==> src/rtl/imem_loader.sv <==
// Boot-time loader: byte stream -> little-endian 32-bit words -> instruction memory, holding the core in reset until loaded.
// Define LOADER_CHECKSUM_EN to require a trailing XOR checksum byte after the image.
module imem_loader #(
   parameter int ADDR_W = 8
) (
   input  logic              clk,
   input  logic              rst,
   input  logic              in_valid,
   input  logic [7:0]        in_data,
   output logic              in_ready,
   input  logic              reload,
   output logic              mem_we,
   output logic [ADDR_W-1:0] mem_addr,
   output logic [31:0]       mem_wdata,
   output logic              proc_rst,
   output logic              done,
   output logic              err
);

   localparam int WC_W = ADDR_W + 16;

   typedef enum logic [2:0] {
      S_HDR0,
      S_HDR1,
      S_DATA,
`ifdef LOADER_CHECKSUM_EN
      S_CHK,
`endif
      S_DONE,
      S_ERR
   } state_t;

   state_t            state_q, state_d;
   state_t            tail_state;
   logic              done_q, err_q, prst_q;
   logic [15:0]       len_q, len_d;
   logic [23:0]       asm_q, asm_d;
   logic [1:0]        bcnt_q, bcnt_d;
   logic [WC_W-1:0]   wcnt_q, wcnt_d, wcnt_inc;
   logic              ovf_q, ovf_d;
   logic              we_q, we_d;
   logic [ADDR_W-1:0] addr_q, addr_d;
   logic [31:0]       wdata_q, wdata_d;
`ifdef LOADER_CHECKSUM_EN
   logic [7:0]        csum_q, csum_d;
`endif

   logic fire, restart, in_range, last_word, word_end;

   assign fire      = in_valid & in_ready;
   assign restart   = reload & ((state_q == S_DONE) | (state_q == S_ERR));
   assign wcnt_inc  = wcnt_q + WC_W'(1);
   // Word indices past the memory depth are consumed but never written.
   assign in_range  = (wcnt_q[WC_W-1:ADDR_W] == '0);
   assign last_word = (wcnt_inc == {{ADDR_W{1'b0}}, len_q});
   assign word_end  = fire & (state_q == S_DATA) & (bcnt_q == 2'd3);

`ifdef LOADER_CHECKSUM_EN
   assign tail_state = S_CHK;
`else
   assign tail_state = (ovf_q | ~in_range) ? S_ERR : S_DONE;
`endif

   // State register; status outputs are registered from the next state.
   always_ff @(posedge clk) begin
      if (rst) begin
         state_q <= S_HDR0;
         done_q  <= 1'b0;
         err_q   <= 1'b0;
         prst_q  <= 1'b1;
      end else begin
         state_q <= state_d;
         done_q  <= (state_d == S_DONE);
         err_q   <= (state_d == S_ERR);
         prst_q  <= (state_d != S_DONE);
      end
   end

   always_comb begin
      state_d = state_q;
      case (state_q)
         S_HDR0: if (fire) state_d = S_HDR1;
         S_HDR1: if (fire) state_d = ({in_data, len_q[7:0]} == 16'd0) ? tail_state : S_DATA;
         S_DATA: if (word_end && last_word) state_d = tail_state;
`ifdef LOADER_CHECKSUM_EN
         S_CHK:  if (fire) state_d = (ovf_q || (in_data != csum_q)) ? S_ERR : S_DONE;
`endif
         S_DONE: if (reload) state_d = S_HDR0;
         S_ERR:  if (reload) state_d = S_HDR0;
         default: state_d = S_HDR0;
      endcase
   end

   always_comb begin
      in_ready  = (state_q != S_DONE) && (state_q != S_ERR);
      done      = done_q;
      err       = err_q;
      proc_rst  = prst_q;
      mem_we    = we_q;
      mem_addr  = addr_q;
      mem_wdata = wdata_q;
   end

   always_comb begin
      len_d   = len_q;
      asm_d   = asm_q;
      bcnt_d  = bcnt_q;
      wcnt_d  = wcnt_q;
      ovf_d   = ovf_q;
      we_d    = 1'b0;
      addr_d  = addr_q;
      wdata_d = wdata_q;
`ifdef LOADER_CHECKSUM_EN
      csum_d  = csum_q;
`endif
      if (restart) begin
         bcnt_d = '0;
         wcnt_d = '0;
         ovf_d  = 1'b0;
         addr_d = '0;
`ifdef LOADER_CHECKSUM_EN
         csum_d = '0;
`endif
      end else if (fire) begin
`ifdef LOADER_CHECKSUM_EN
         if (state_q != S_CHK) csum_d = csum_q ^ in_data;
`endif
         case (state_q)
            S_HDR0: len_d[7:0]  = in_data;
            S_HDR1: len_d[15:8] = in_data;
            S_DATA: begin
               // Lower three bytes of the word accumulate here; the 4th arrives live.
               asm_d  = {in_data, asm_q[23:8]};
               bcnt_d = bcnt_q + 2'd1;
               if (bcnt_q == 2'd3) begin
                  wcnt_d = wcnt_inc;
                  if (in_range) begin
                     we_d    = 1'b1;
                     addr_d  = wcnt_q[ADDR_W-1:0];
                     wdata_d = {in_data, asm_q};
                  end else begin
                     ovf_d = 1'b1;
                  end
               end
            end
            default: ;
         endcase
      end
   end

   always_ff @(posedge clk) begin
      if (rst) begin
         bcnt_q  <= '0;
         wcnt_q  <= '0;
         ovf_q   <= 1'b0;
         we_q    <= 1'b0;
         addr_q  <= '0;
         wdata_q <= '0;
`ifdef LOADER_CHECKSUM_EN
         csum_q  <= '0;
`endif
      end else begin
         bcnt_q  <= bcnt_d;
         wcnt_q  <= wcnt_d;
         ovf_q   <= ovf_d;
         we_q    <= we_d;
         addr_q  <= addr_d;
         wdata_q <= wdata_d;
`ifdef LOADER_CHECKSUM_EN
         csum_q  <= csum_d;
`endif
      end
   end

   always_ff @(posedge clk) begin
      len_q <= len_d;
      asm_q <= asm_d;
   end

endmodule

==> config.mk <==
export PLATFORM = asap7
export DESIGN_NAME = imem_loader
export DESIGN_NICKNAME = d
export VERILOG_FILES = /design/src/rtl/imem_loader.sv
export SDC_FILE = /design/constraint.sdc
export NUM_CORES = 1
export LEC_CHECK = 0
export BUFFER_PORTS_ARGS = -buffer_cell BUFx2_ASAP7_75t_R
export CORE_ASPECT_RATIO = 1.75
export CORE_MARGIN = 1.5
export CORE_UTILIZATION = 45
export CORNER = TC
export DETAILED_ROUTE_END_ITERATION = 10
export PLACE_DENSITY = 0.73
export SYNTH_ARGS = -nofsm -noshare
export SYNTH_HDL_FRONTEND = slang
export SYNTH_SLANG_ARGS = --single-unit
==> constraint.sdc <==
# times in ps, capacitances in fF
create_clock -name clk -period 400 [get_ports clk]
set_input_delay 20 -clock clk [delete_from_list [all_inputs] [get_ports clk]]
set_output_delay 20 -clock clk [all_outputs]
set_load 2 [all_outputs]
# --- After elaboration in Yosys (flattened, before gate mapping) ---
# Cells that the tools add are included.
word_totals:
  reg_bits: 114
classes:
  addsub: 2
  eq_ne: 11
  n_mux: 8
  bitwise: 11
  n_reduce_logical: 16
ops:
  columns: ["cell", "count"]
  rows:
  - ["16-bit zero test", 2]
  - ["24-bit by 1-bit adder with 24-bit output, second input constant", 1]
  - ["24-bit by 16-bit equality test with 1-bit output", 1]
  - ["3-bit two-way mux", 6]
  - ["3-bit one-hot mux with 4 select lines", 1]
  - ["3-bit AND reduction", 4]
  - ["3-bit by 2-bit equality test with 1-bit output, second input constant", 3]
  - ["4-bit AND reduction", 2]
  - ["3-bit equality test, second input constant", 2]
  - ["3-bit by 2-bit inequality test with 1-bit output, second input constant", 2]
  - ["1-bit NOT", 5]
  - ["5-bit AND reduction", 1]
  - ["5-bit OR reduction", 1]
  - ["1-bit AND", 4]
  - ["2-bit OR reduction", 2]
  - ["3-bit by 1-bit equality test with 1-bit output, second input constant", 1]
  - ["3-bit zero test", 1]
  - ["3-bit inequality test, second input constant", 1]
  - ["2-bit by 1-bit adder with 2-bit output, second input constant", 1]
  - ["2-bit equality test, second input constant", 1]
  - ["1-bit logical AND", 2]
  - ["1-bit OR", 2]
  - ["2-bit AND reduction", 1]
  - ["1-bit two-way mux", 1]

# --- Depth between registers and ports, before layout ---
# Gate-level depths: netlist of the first run.
depth:
  word_depth: 9
  ltp_mapped: 11
  depth_no_buf: 8

# --- Worst setup path before layout of the first run ---
# No wires, ideal clock.
synth_timing:
  kind: "reg-to-reg"
  startpoint: "register wcnt_q[4]"
  endpoint: "register done_q (netlist: done)"
  t_arrival_ps: 396.5
  path_slack_ps: -11.4
  stages_incl_launch_ff: 11
  synth_period_minus_slack_ps: 411.4
  path_cell_list: "DFFHQNx1 OR5x1 OR5x1 BUFx6f XNOR2x2 AND5x1 AND4x1 AND5x1 OA21x2 BUFx6f AND2x4"
synth_between:
  elab_chain_cells: 6
synth_rtl:
  columns: ["item", "line_no", "rtl"]
  rows:
  - ["start: declaration", "39", "logic [WC_W-1:0] wcnt_q, wcnt_d, wcnt_inc;"]
  - ["start signal: assignment", "164", "wcnt_q <= wcnt_d;"]
  - ["24-bit by 1-bit adder with 24-bit output", "52", "assign wcnt_inc = wcnt_q + WC_W'(1);"]
  - ["24-bit by 16-bit equality test with 1-bit output", "55", "assign last_word = (wcnt_inc == {{ADDR_W{1'b0}}, len_q});"]
  - ["1-bit logical AND", "84", "S_DATA: if (word_end && last_word) state_d = tail_state;"]
  - ["3-bit two-way mux", "84", null]
  - ["3-bit one-hot mux with 4 select lines", "81", "case (state_q)"]
  - ["3-bit by 2-bit equality test with 1-bit output", "73", "done_q <= (state_d == S_DONE);"]
  - ["end signal: assignment", "73", null]
  - ["end: declaration", "35", "logic done_q, err_q, prst_q;"]
# No other way between the ends.
# A chain may end at the register's enable or synchronous reset.

# --- Final worst setup path of the first run ---
# Same ends and word-level chain as after synthesis.

==> results of run 1 <==
-- flip-flops by register name (all words and copies together) (netlist names) --
| name | count |
|---|---|
| state_q | 3 |
| bcnt_q | 2 |
| wcnt_q | 24 |
| ovf_q | 1 |
| mem_we | 1 |
| done | 1 |
| mem_addr | 8 |
| asm_q | 24 |
| len_q | 16 |
| proc_rst | 1 |
| mem_wdata | 32 |
-- critical path, stage by stage (launching register included) --
cell and delay, ps:
DFFHQNx1 60, OR4x1 48, OR3x1 58, OR4x1 56
XNOR2x2 33, AND4x1 32, AND5x1 39, OA21x2 27
AND2x4 21
-- cell usage in the layout (no fill, tap or decap), drive strengths merged, types with 10 or more instances in the layout --
master / count
NOR2: 10
OR3: 22
BUF: 132
AO21: 52
XNOR2: 27
OAI21: 13
DFFHQN: 113
NAND2: 46
AND3: 16
OA21: 46
OA211: 49
OR2: 15
AND2: 16
INV: 103
-- cells by family after synthesis --
family	synth area share
buffers and inverters	0.09368
XOR/XNOR	0.07218
flip-flops	0.4226
AO/OA/AOI/OAI	0.2214
AND/OR/NAND/NOR	0.1885
adder cells (fa/ha/maj)	0.001683
-- timing repair --
action	in CTS	in global routing
resized for setup	0	0
hold buffers	28	0
hold endpoints to repair	40	0
endpoints found under the setup margin	0	0
-- worst paths after layout --
path / to / from / cells past startpoint / slack, ps
hold reg to reg: asm_q[5] / asm_q[5] / 2 / 66
setup reg to reg: done / wcnt_q[4] / 8 / 10
hold / removal: len_q[5] / in_data[5] / 4 / 4
setup / recovery: done / wcnt_q[4] / 8 / 10
-- cell type report --
class / instances / area share
Timing Repair Buffer: 111 / 0.09310
Sequential cell: 113 / 0.3542
Multi-Input combinational cell: 359 / 0.4055
Tap cell: 128 / 0.04013
Clock inverter: 11 / 0.01630
Inverter: 94 / 0.04420
Clock buffer: 21 / 0.04655
-- routing by layer --
| layer | vias up | wire length [um] | track usage |
|---|---|---|---|
| M5 | 0 | 60 | 0.02809 |
| M6 | 0 | 0 | 0 |
| M1 | 2203 | - | - |
| M7 | - | 0 | 0 |
| M4 | 56 | 93 | 0.01960 |
| M3 | 234 | 957 | 0.1837 |
| M2 | 3016 | 539 | 0.1393 |
-- report_power, final --
group	total [uW]	leakage, uW	internal (uW)	switching, uW
combinational	167	0.0598	97.3	69.6
clock	403	0.00784	241	162
sequential	457	0.0251	422	34.7
total	1030	0.0927	760	266
-- stage by stage --
step / setup slack, ps / power (uW) / setup TNS (ps) / hold slack (ps)
2_1_floorplan: -11.39 / 607.8 / -11.39 / 14.71
3_3_place_gp: 18.73 / 626.4 / 0 / 38.81
3_5_place_dp: 15.54 / 628.1 / 0 / 38.96
4_1_cts: 12.72 / 1031 / 0 / 2.958
5_1_grt: 4.217 / 1053 / 0 / 1.523
6_report: 9.757 / 1027 / 0 / 4.339
==> summary.txt, run 1 <==
Area of the multi-input gates = 37.72 um2
Top cell type's share of synthesized area = 0.4226
Register area = 32.95 um2
Status = finished, final reports clean
Final WL = 1651 um
Core area = 171.7 um2
Actual slew at the worst max-slew pin = 194.6 ps
Final cell count without fillers = 837
Max_cap viols = 0
Placed cell count = 777
Critical Path RT = 470 ps
Critical Path Fanout Max = 8
First-pass GRT wire length = 2576 um
Share of layout cells above drive strength 1 = 0.4302
Remaining DRCs = 0
Worst rel slew slack = 0.3919
Final ANT Viol Nets = 0
Worst vdd ir = 5236 uV
I/O pin total = 57
Final nets = 708
Clock sinks = 113
Routed via count = 5509
Total gr overflow = 0
Setup Fix Bufs, Post-CTS = 0
Ant. Diodes = 0
Number of port buffers = 56
Yosys top cell by area = DFFHQNx1
Avg Cell Area, Syn = 0.1287 um2
Maximum clock path buffer count = 2
DP Area = 85.13 um2
Final setup vio count = 0
Fin crit period = 390.2 ps
Clock latency on the worst-skew pair = 84 ps
Skew final = 5.255 ps
Die H = 20.41 um
Worst EP arrival = 460 ps
Synth-to-layout area growth = 19.30%
Tcrit/Tclk final = 0.9756
Die Area = 264.3 um2
Post-Syn Nets = 618
Die W = 12.95 um
Unrepaired setup endpoints after global routing = no
PD cells = 11040 nW/um2
Synth Cell Area = 77.97 um2
Crit. End Element = flip-flop
Post-route cell area = 93.02 um2
Crit Path Category = reg -> reg
Routed vias/inst = 6.582
Routability cong. = 0.5662
Critical Path Start Type = flip-flop
H-tree depth = 4
Final core area utilization = 0.5418
CTS root buf = BUFx4
HP Class = in -> reg
Initial DRC Count = 156
Gr usage total = 0.07749
Std cell rows = 64
Leakage power = 0.09270 uW
Slew Limit Fails = 0
Fill count = 853
Hpwl dp = 1222 um
Num CTS Buffers = 17
Unique masters post-synth = 29
Fmax = 2563 MHz
Yosys reg bits = 113
Main synth FF type = DFFHQNx1
Initial Util = 0.4541
Ys Warns = 1
Most frequent cell after synthesis = DFFHQNx1
Sequential-to-total area share from yosys stat = 0.4226
DR pass1 iterations = 4
Pin count of the biggest net entering global routing = 60
Async set-reset flop share out of synthesis = 0
Post-synth top cells = DFFHQNx1, INVx1, AO21x1
WL per Instance = 1.973 um
Vias in the first global route = 5247
Post-Syn Instances = 606
CTS clk-pin slew, worst paths = 15 ps
TritonCTS clock tree = done
Top post-synthesis cells by area = DFFHQNx1, OA211x2, OA21x2
Fin. Hold Viols = 0
(Power assumes the default switching activity.)
==> inputs of run 2 (changes only) <==
--- a/config.mk
+++ b/config.mk
@@ -6,7 +6,7 @@
 export NUM_CORES = 1
 export LEC_CHECK = 0
 export BUFFER_PORTS_ARGS = -buffer_cell BUFx2_ASAP7_75t_R
-export CORE_ASPECT_RATIO = 1.75
+export CORE_ASPECT_RATIO = 0.8
 export CORE_MARGIN = 1.5
 export CORE_UTILIZATION = 45
 export CORNER = TC
==> summary.txt, run 2 (same netlist as run 1, synthesis figures left out) <==
Hold WS = 6.590 ps
Clock sinks = 113
Slew Limit Fails = 0
PD cells = 11260 nW/um2
Switching Fraction = 0.2324
Crit. End Element = flip-flop
Most frequent cells in the layout = DFFHQNx1, INVx1, BUFx2
Clock latency on the worst-skew pair = 83 ps
Unrepaired setup endpoints after global routing = no
Status = finished, final reports clean
Final WL = 1569 um
Std cell rows = 43
HP Class = in -> reg
Number of flip-flops under the largest register name = 32
Sequential share of power = 0.445
WL per Instance = 1.979 um
Hold EP = proc_rst
Post-route cell area = 91.26 um2
Routed vias/inst = 7.073
Setup TNS Final = 0 ps
TritonCTS clock tree = done
Critical Path RT = 469 ps
Leakage power = 0.09249 uW
Total gr overflow = 0
DP Area = 83.70 um2
DR pass1 iterations = 4
Skew final = 5.980 ps
Critical Path Start Type = flip-flop
Critical Path Fanout Max = 5
Initial Util = 0.4573
M3 routed WL = 710 um
Int Power = 788.4 uW
Hpwl dp = 1088 um
Pin count of the biggest net entering global routing = 61
Hold Crit Start = reload
Most common cell after layout, fill and taps aside = DFFHQNx1
Gr usage total = 0.07377
Ant. Diodes = 0
Share of layout cells above drive strength 1 = 0.4300
FF-to-FF path depth = 10
Final nets = 709
CTS root buf = BUFx4
Crit Path Category = reg -> reg
Clock share of power = 0.392
M2 WL = 675 um
M4 WL post-DR = 157 um
Final ANT Viol Nets = 0
Tcrit/Tclk final = 0.9720
Total Power = 1027 uW
CTS clk-pin slew, worst paths = 13 ps
Setup Fix Bufs, Post-CTS = 0
Die W = 17.72 um
Core area = 170.5 um2
Routed via count = 5609
First-pass GRT wire length = 2517 um
Number of port buffers = 56
Worst rel slew slack = 0.3885
Remaining DRCs = 0
Vias in the first global route = 5088
H-tree depth = 4
Routability cong. = 0.5727
Psw = 238.7 uW
Actual slew at the worst max-slew pin = 195.7 ps
Combinational share of power = 0.163
Maximum clock path buffer count = 2
Worst EP arrival = 458 ps
Die Area = 261.8 um2
Initial DRC Count = 130
I/O pin total = 57
Fin. Hold Viols = 0
R2R setup slack = 11 ps
Num CTS Buffers = 17
Max_cap viols = 0
Fmax = 2572 MHz
Fin crit period = 388.8 ps
Final setup vio count = 0
Die H = 14.77 um
Reg-to-reg endpoint = state_q[2]
Synth-to-layout area growth = 17.03%
Worst vdd ir = 5282 uV
Hold Path Depth = 6
RR Startpoint = wcnt_q[4]
## run 2: area by class of cell
type / instances / area (um2)
inverter: 94 / 4.112
fill: 824 / 79.27
clock buffer: 28 / 5.278
clock inverter: 1 / 0.07290
tap: 86 / 2.508
sequential: 113 / 32.95
timing repair buffer: 112 / 8.602
multi-input combinational: 359 / 37.73
## run 2: repair_timing
action / in CTS / in global routing
resized for setup: 0 / 1
hold buffers: 30 / 0
endpoints found under the setup margin: 0 / 2
endpoints found under the hold margin: 36 / 0
## run 2: stage by stage
stage | util | std cells | setup WS, ps
2_1_floorplan | - | 606 | -11.39
3_3_place_gp | 0.4909 | 734 | 17.08
3_5_place_dp | 0.4909 | 734 | 11.37
4_1_cts | 0.5351 | 793 | 8.543
5_1_grt | 0.5351 | 793 | 1.210
6_report | 0.5351 | 793 | 11.20
## run 2: worst max-delay path by stage
stage                         start  depth (start not counted)          to
final                     wcnt_q[4]                         10  state_q[2]
after floorplan           wcnt_q[4]                         10        done
after CTS                 wcnt_q[4]                          8        done
after detailed placement  wcnt_q[4]                          8        done
after global placement    wcnt_q[4]                          8        done
after global routing      wcnt_q[4]                         10  state_q[2]
## run 2: per-layer routing
| metal | track usage | share of wire |
|---|---|---|
| M7 | 0 | 0 |
| M6 | 0 | 0 |
| M5 | 0.01392 | 0.017 |
| M4 | 0.02770 | 0.10 |
| M3 | 0.1368 | 0.45 |
| M2 | 0.1807 | 0.43 |
## run 2: power groups by stage
| stage | Sequential (uW) | Clock, uW | Combinational, uW |
|---|---|---|---|
| floorplan | 461 | 0 | 146 |
| global placement | 466 | 0 | 158 |
| detailed placement | 467 | 0 | 160 |
| CTS | 457 | 405 | 167 |
| global route | 459 | 416 | 176 |
| finish | 457 | 403 | 167 |
## run 2: critical path: stages (launching register included)
cell and delay [ps]:
DFFHQNx1 61, OR5x1 55, BUFx3 26, OR2x2 30, XNOR2x2 31, AND4x1 34, AND5x1 45, AND5x1 47
INVx1 14, AOI21x1 12, BUFx2 19
==> inputs of run 3 (changes only) <==
--- a/config.mk
+++ b/config.mk
@@ -12,6 +12,7 @@
 export CORNER = TC
 export DETAILED_ROUTE_END_ITERATION = 10
 export PLACE_DENSITY = 0.73
+export RECOVER_POWER = 50
 export SYNTH_ARGS = -nofsm -noshare
 export SYNTH_HDL_FRONTEND = slang
 export SYNTH_SLANG_ARGS = --single-unit
==> summary.txt, run 3 (same netlist as run 1, synthesis figures left out) <==
Total gr overflow = 0
Clock latency on the worst-skew pair = 83 ps
Final WL = 1569 um
Critical Path Fanout Max = 5
HP Class = in -> reg
Fin. Hold Viols = 0
WP buf/inv = 3
Status = finished, final reports clean
Routed vias/inst = 7.073
Slew Limit Fails = 0
Dpl ws = 11.37 ps
Delay-heaviest family, CP = simple AND/OR/NAND/NOR gates
WP depth = 10
CTS root buf = BUFx4
Gr usage total = 0.07377
Worst EP arrival = 458 ps
Setup Fix Bufs, Post-CTS = 0
PD cells = 11260 nW/um2
Worst rel slew slack = 0.3885
FF-to-FF path depth = 10
Tcrit/Tclk final = 0.9720
Number of port buffers = 56
Final nets = 709
Worst path slowest cell = DFFHQNx1
Worst setup path start = wcnt_q[4]
Fmax = 2572 MHz
Actual slew at the worst max-slew pin = 195.7 ps
H-tree depth = 4
Crit. End Element = flip-flop
Number of flip-flops under the largest register name = 32
Vias in the first global route = 5088
Std cell rows = 43
Die W = 17.72 um
Ant. Diodes = 0
CP max stage delay = 61 ps
Most common cell after layout, fill and taps aside = DFFHQNx1
First-pass GRT wire length = 2517 um
Critical Path Start Type = flip-flop
Share of layout cells above drive strength 1 = 0.4300
TritonCTS clock tree = done
Die Area = 261.8 um2
Maximum clock path buffer count = 2
I/O pin total = 57
Critical Path RT = 469 ps
Final setup vio count = 0
Hold Crit Start = reload
Reg-to-reg endpoint = state_q[2]
Fin crit period = 388.8 ps
Final core area utilization = 0.5350
CTS clk-pin slew, worst paths = 13 ps
Skew final = 5.980 ps
Synth-to-layout area growth = 17.00%
Worst vdd ir = 5282 uV
Pin count of the biggest net entering global routing = 61
R2R setup slack = 11 ps
CP Cell Sequence = OR5x1 > BUFx3 > OR2x2 > XNOR2x2 > AND4x1 > AND5x1 > AND5x1 > INVx1 > AOI21x1 > BUFx2
Final cell count without fillers = 793
Routed via count = 5609
Fill count = 826
DR pass1 iterations = 4
Num CTS Buffers = 17
WL per Instance = 1.979 um
Final Worst Setup Slack = 11.20 ps
Hpwl dp = 1088 um
Initial DRC Count = 130
Placed cell count = 734
Most frequent cells in the layout = DFFHQNx1, INVx1, BUFx2
Clock sinks = 113
Core area = 170.5 um2
RR Startpoint = wcnt_q[4]
Routability cong. = 0.5727
Final ANT Viol Nets = 0
Leakage power = 0.09239 uW
Initial Util = 0.4573
Unrepaired setup endpoints after global routing = no
Crit path top cell by count = AND5x1
Remaining DRCs = 0
Die H = 14.77 um
Crit Path Category = reg -> reg
Max_cap viols = 0
CP endpoint = state_q[2]
-- run 3: changes by cell type in the layout (fill, tap and decap cells not counted) --
cell	previous run	this run
BUFx2	89	91
BUFx3	25	23
-- run 3: timing repair --
action                                  CTS  global route
hold buffers                             30             0
gates resized for setup                   0             1
endpoints found under the hold margin    36             0
endpoints found under the setup margin    0             2
-- run 3: worst min-delay path by stage --
| stage | end | slack, ps | cells after the start |
|---|---|---|---|
| after CTS | proc_rst | 4 | 6 |
| after global placement | state_q[2] | 37 | 2 |
| after floorplan | state_q[2] | 15 | 1 |
| final | proc_rst | 7 | 6 |
| after detailed placement | state_q[2] | 38 | 2 |
| after global routing | state_q[2] | 4 | 5 |
-- run 3: where the power goes --
group | leakage, uW | switching, uW | total [uW] | internal, uW
clock | 0.00784 | 135 | 403 | 268
sequential | 0.0251 | 33.8 | 457 | 423
combinational | 0.0595 | 70.1 | 167 | 96.9
-- run 3: layer usage --
metal	global-route usage	vias to the layer above	routed length (um)
M7	0	-	0
M6	0	0	0
M5	0.01392	0	26
M4	0.02770	45	157
M3	0.1368	329	710
M2	0.1807	3033	675
M1	-	2202	-
-- run 3: worst reg2reg max path, delay by kind of cell (launching register included) --
family | cells | stage delay [ps]
and+or+nand+nor | 5 | 212
buffers and inverters | 3 | 60
AOI/OAI and AO/OA | 1 | 12
DFF | 1 | 61
xor gates and xnor gates | 1 | 31
-- run 3: area by class of cell --
cell class / instances / area (um2) / share of cell area
clock inverters: 1 / 0.07290 / 0.0007991
flip-flops and latches: 113 / 32.95 / 0.3612
well taps: 86 / 2.508 / 0.02749
inverters: 94 / 4.112 / 0.04507
clock buffers: 28 / 5.278 / 0.05786
repair buffers: 112 / 8.573 / 0.09397
multi-input cells: 359 / 37.73 / 0.4136
-- run 3: through the flow --
step | hold slack, ps | total power (uW) | cell area (um2) | setup TNS [ps]
after floorplan | 14.71 | 607.8 | 77.97 | -11.39
after global placement | 37.49 | 624.0 | 83.70 | 0
after detailed placement | 37.78 | 626.2 | 83.70 | 0
after CTS | 4.483 | 1029 | 91.24 | 0
after global routing | 4.420 | 1052 | 91.23 | 0
final | 6.590 | 1027 | 91.23 | 0
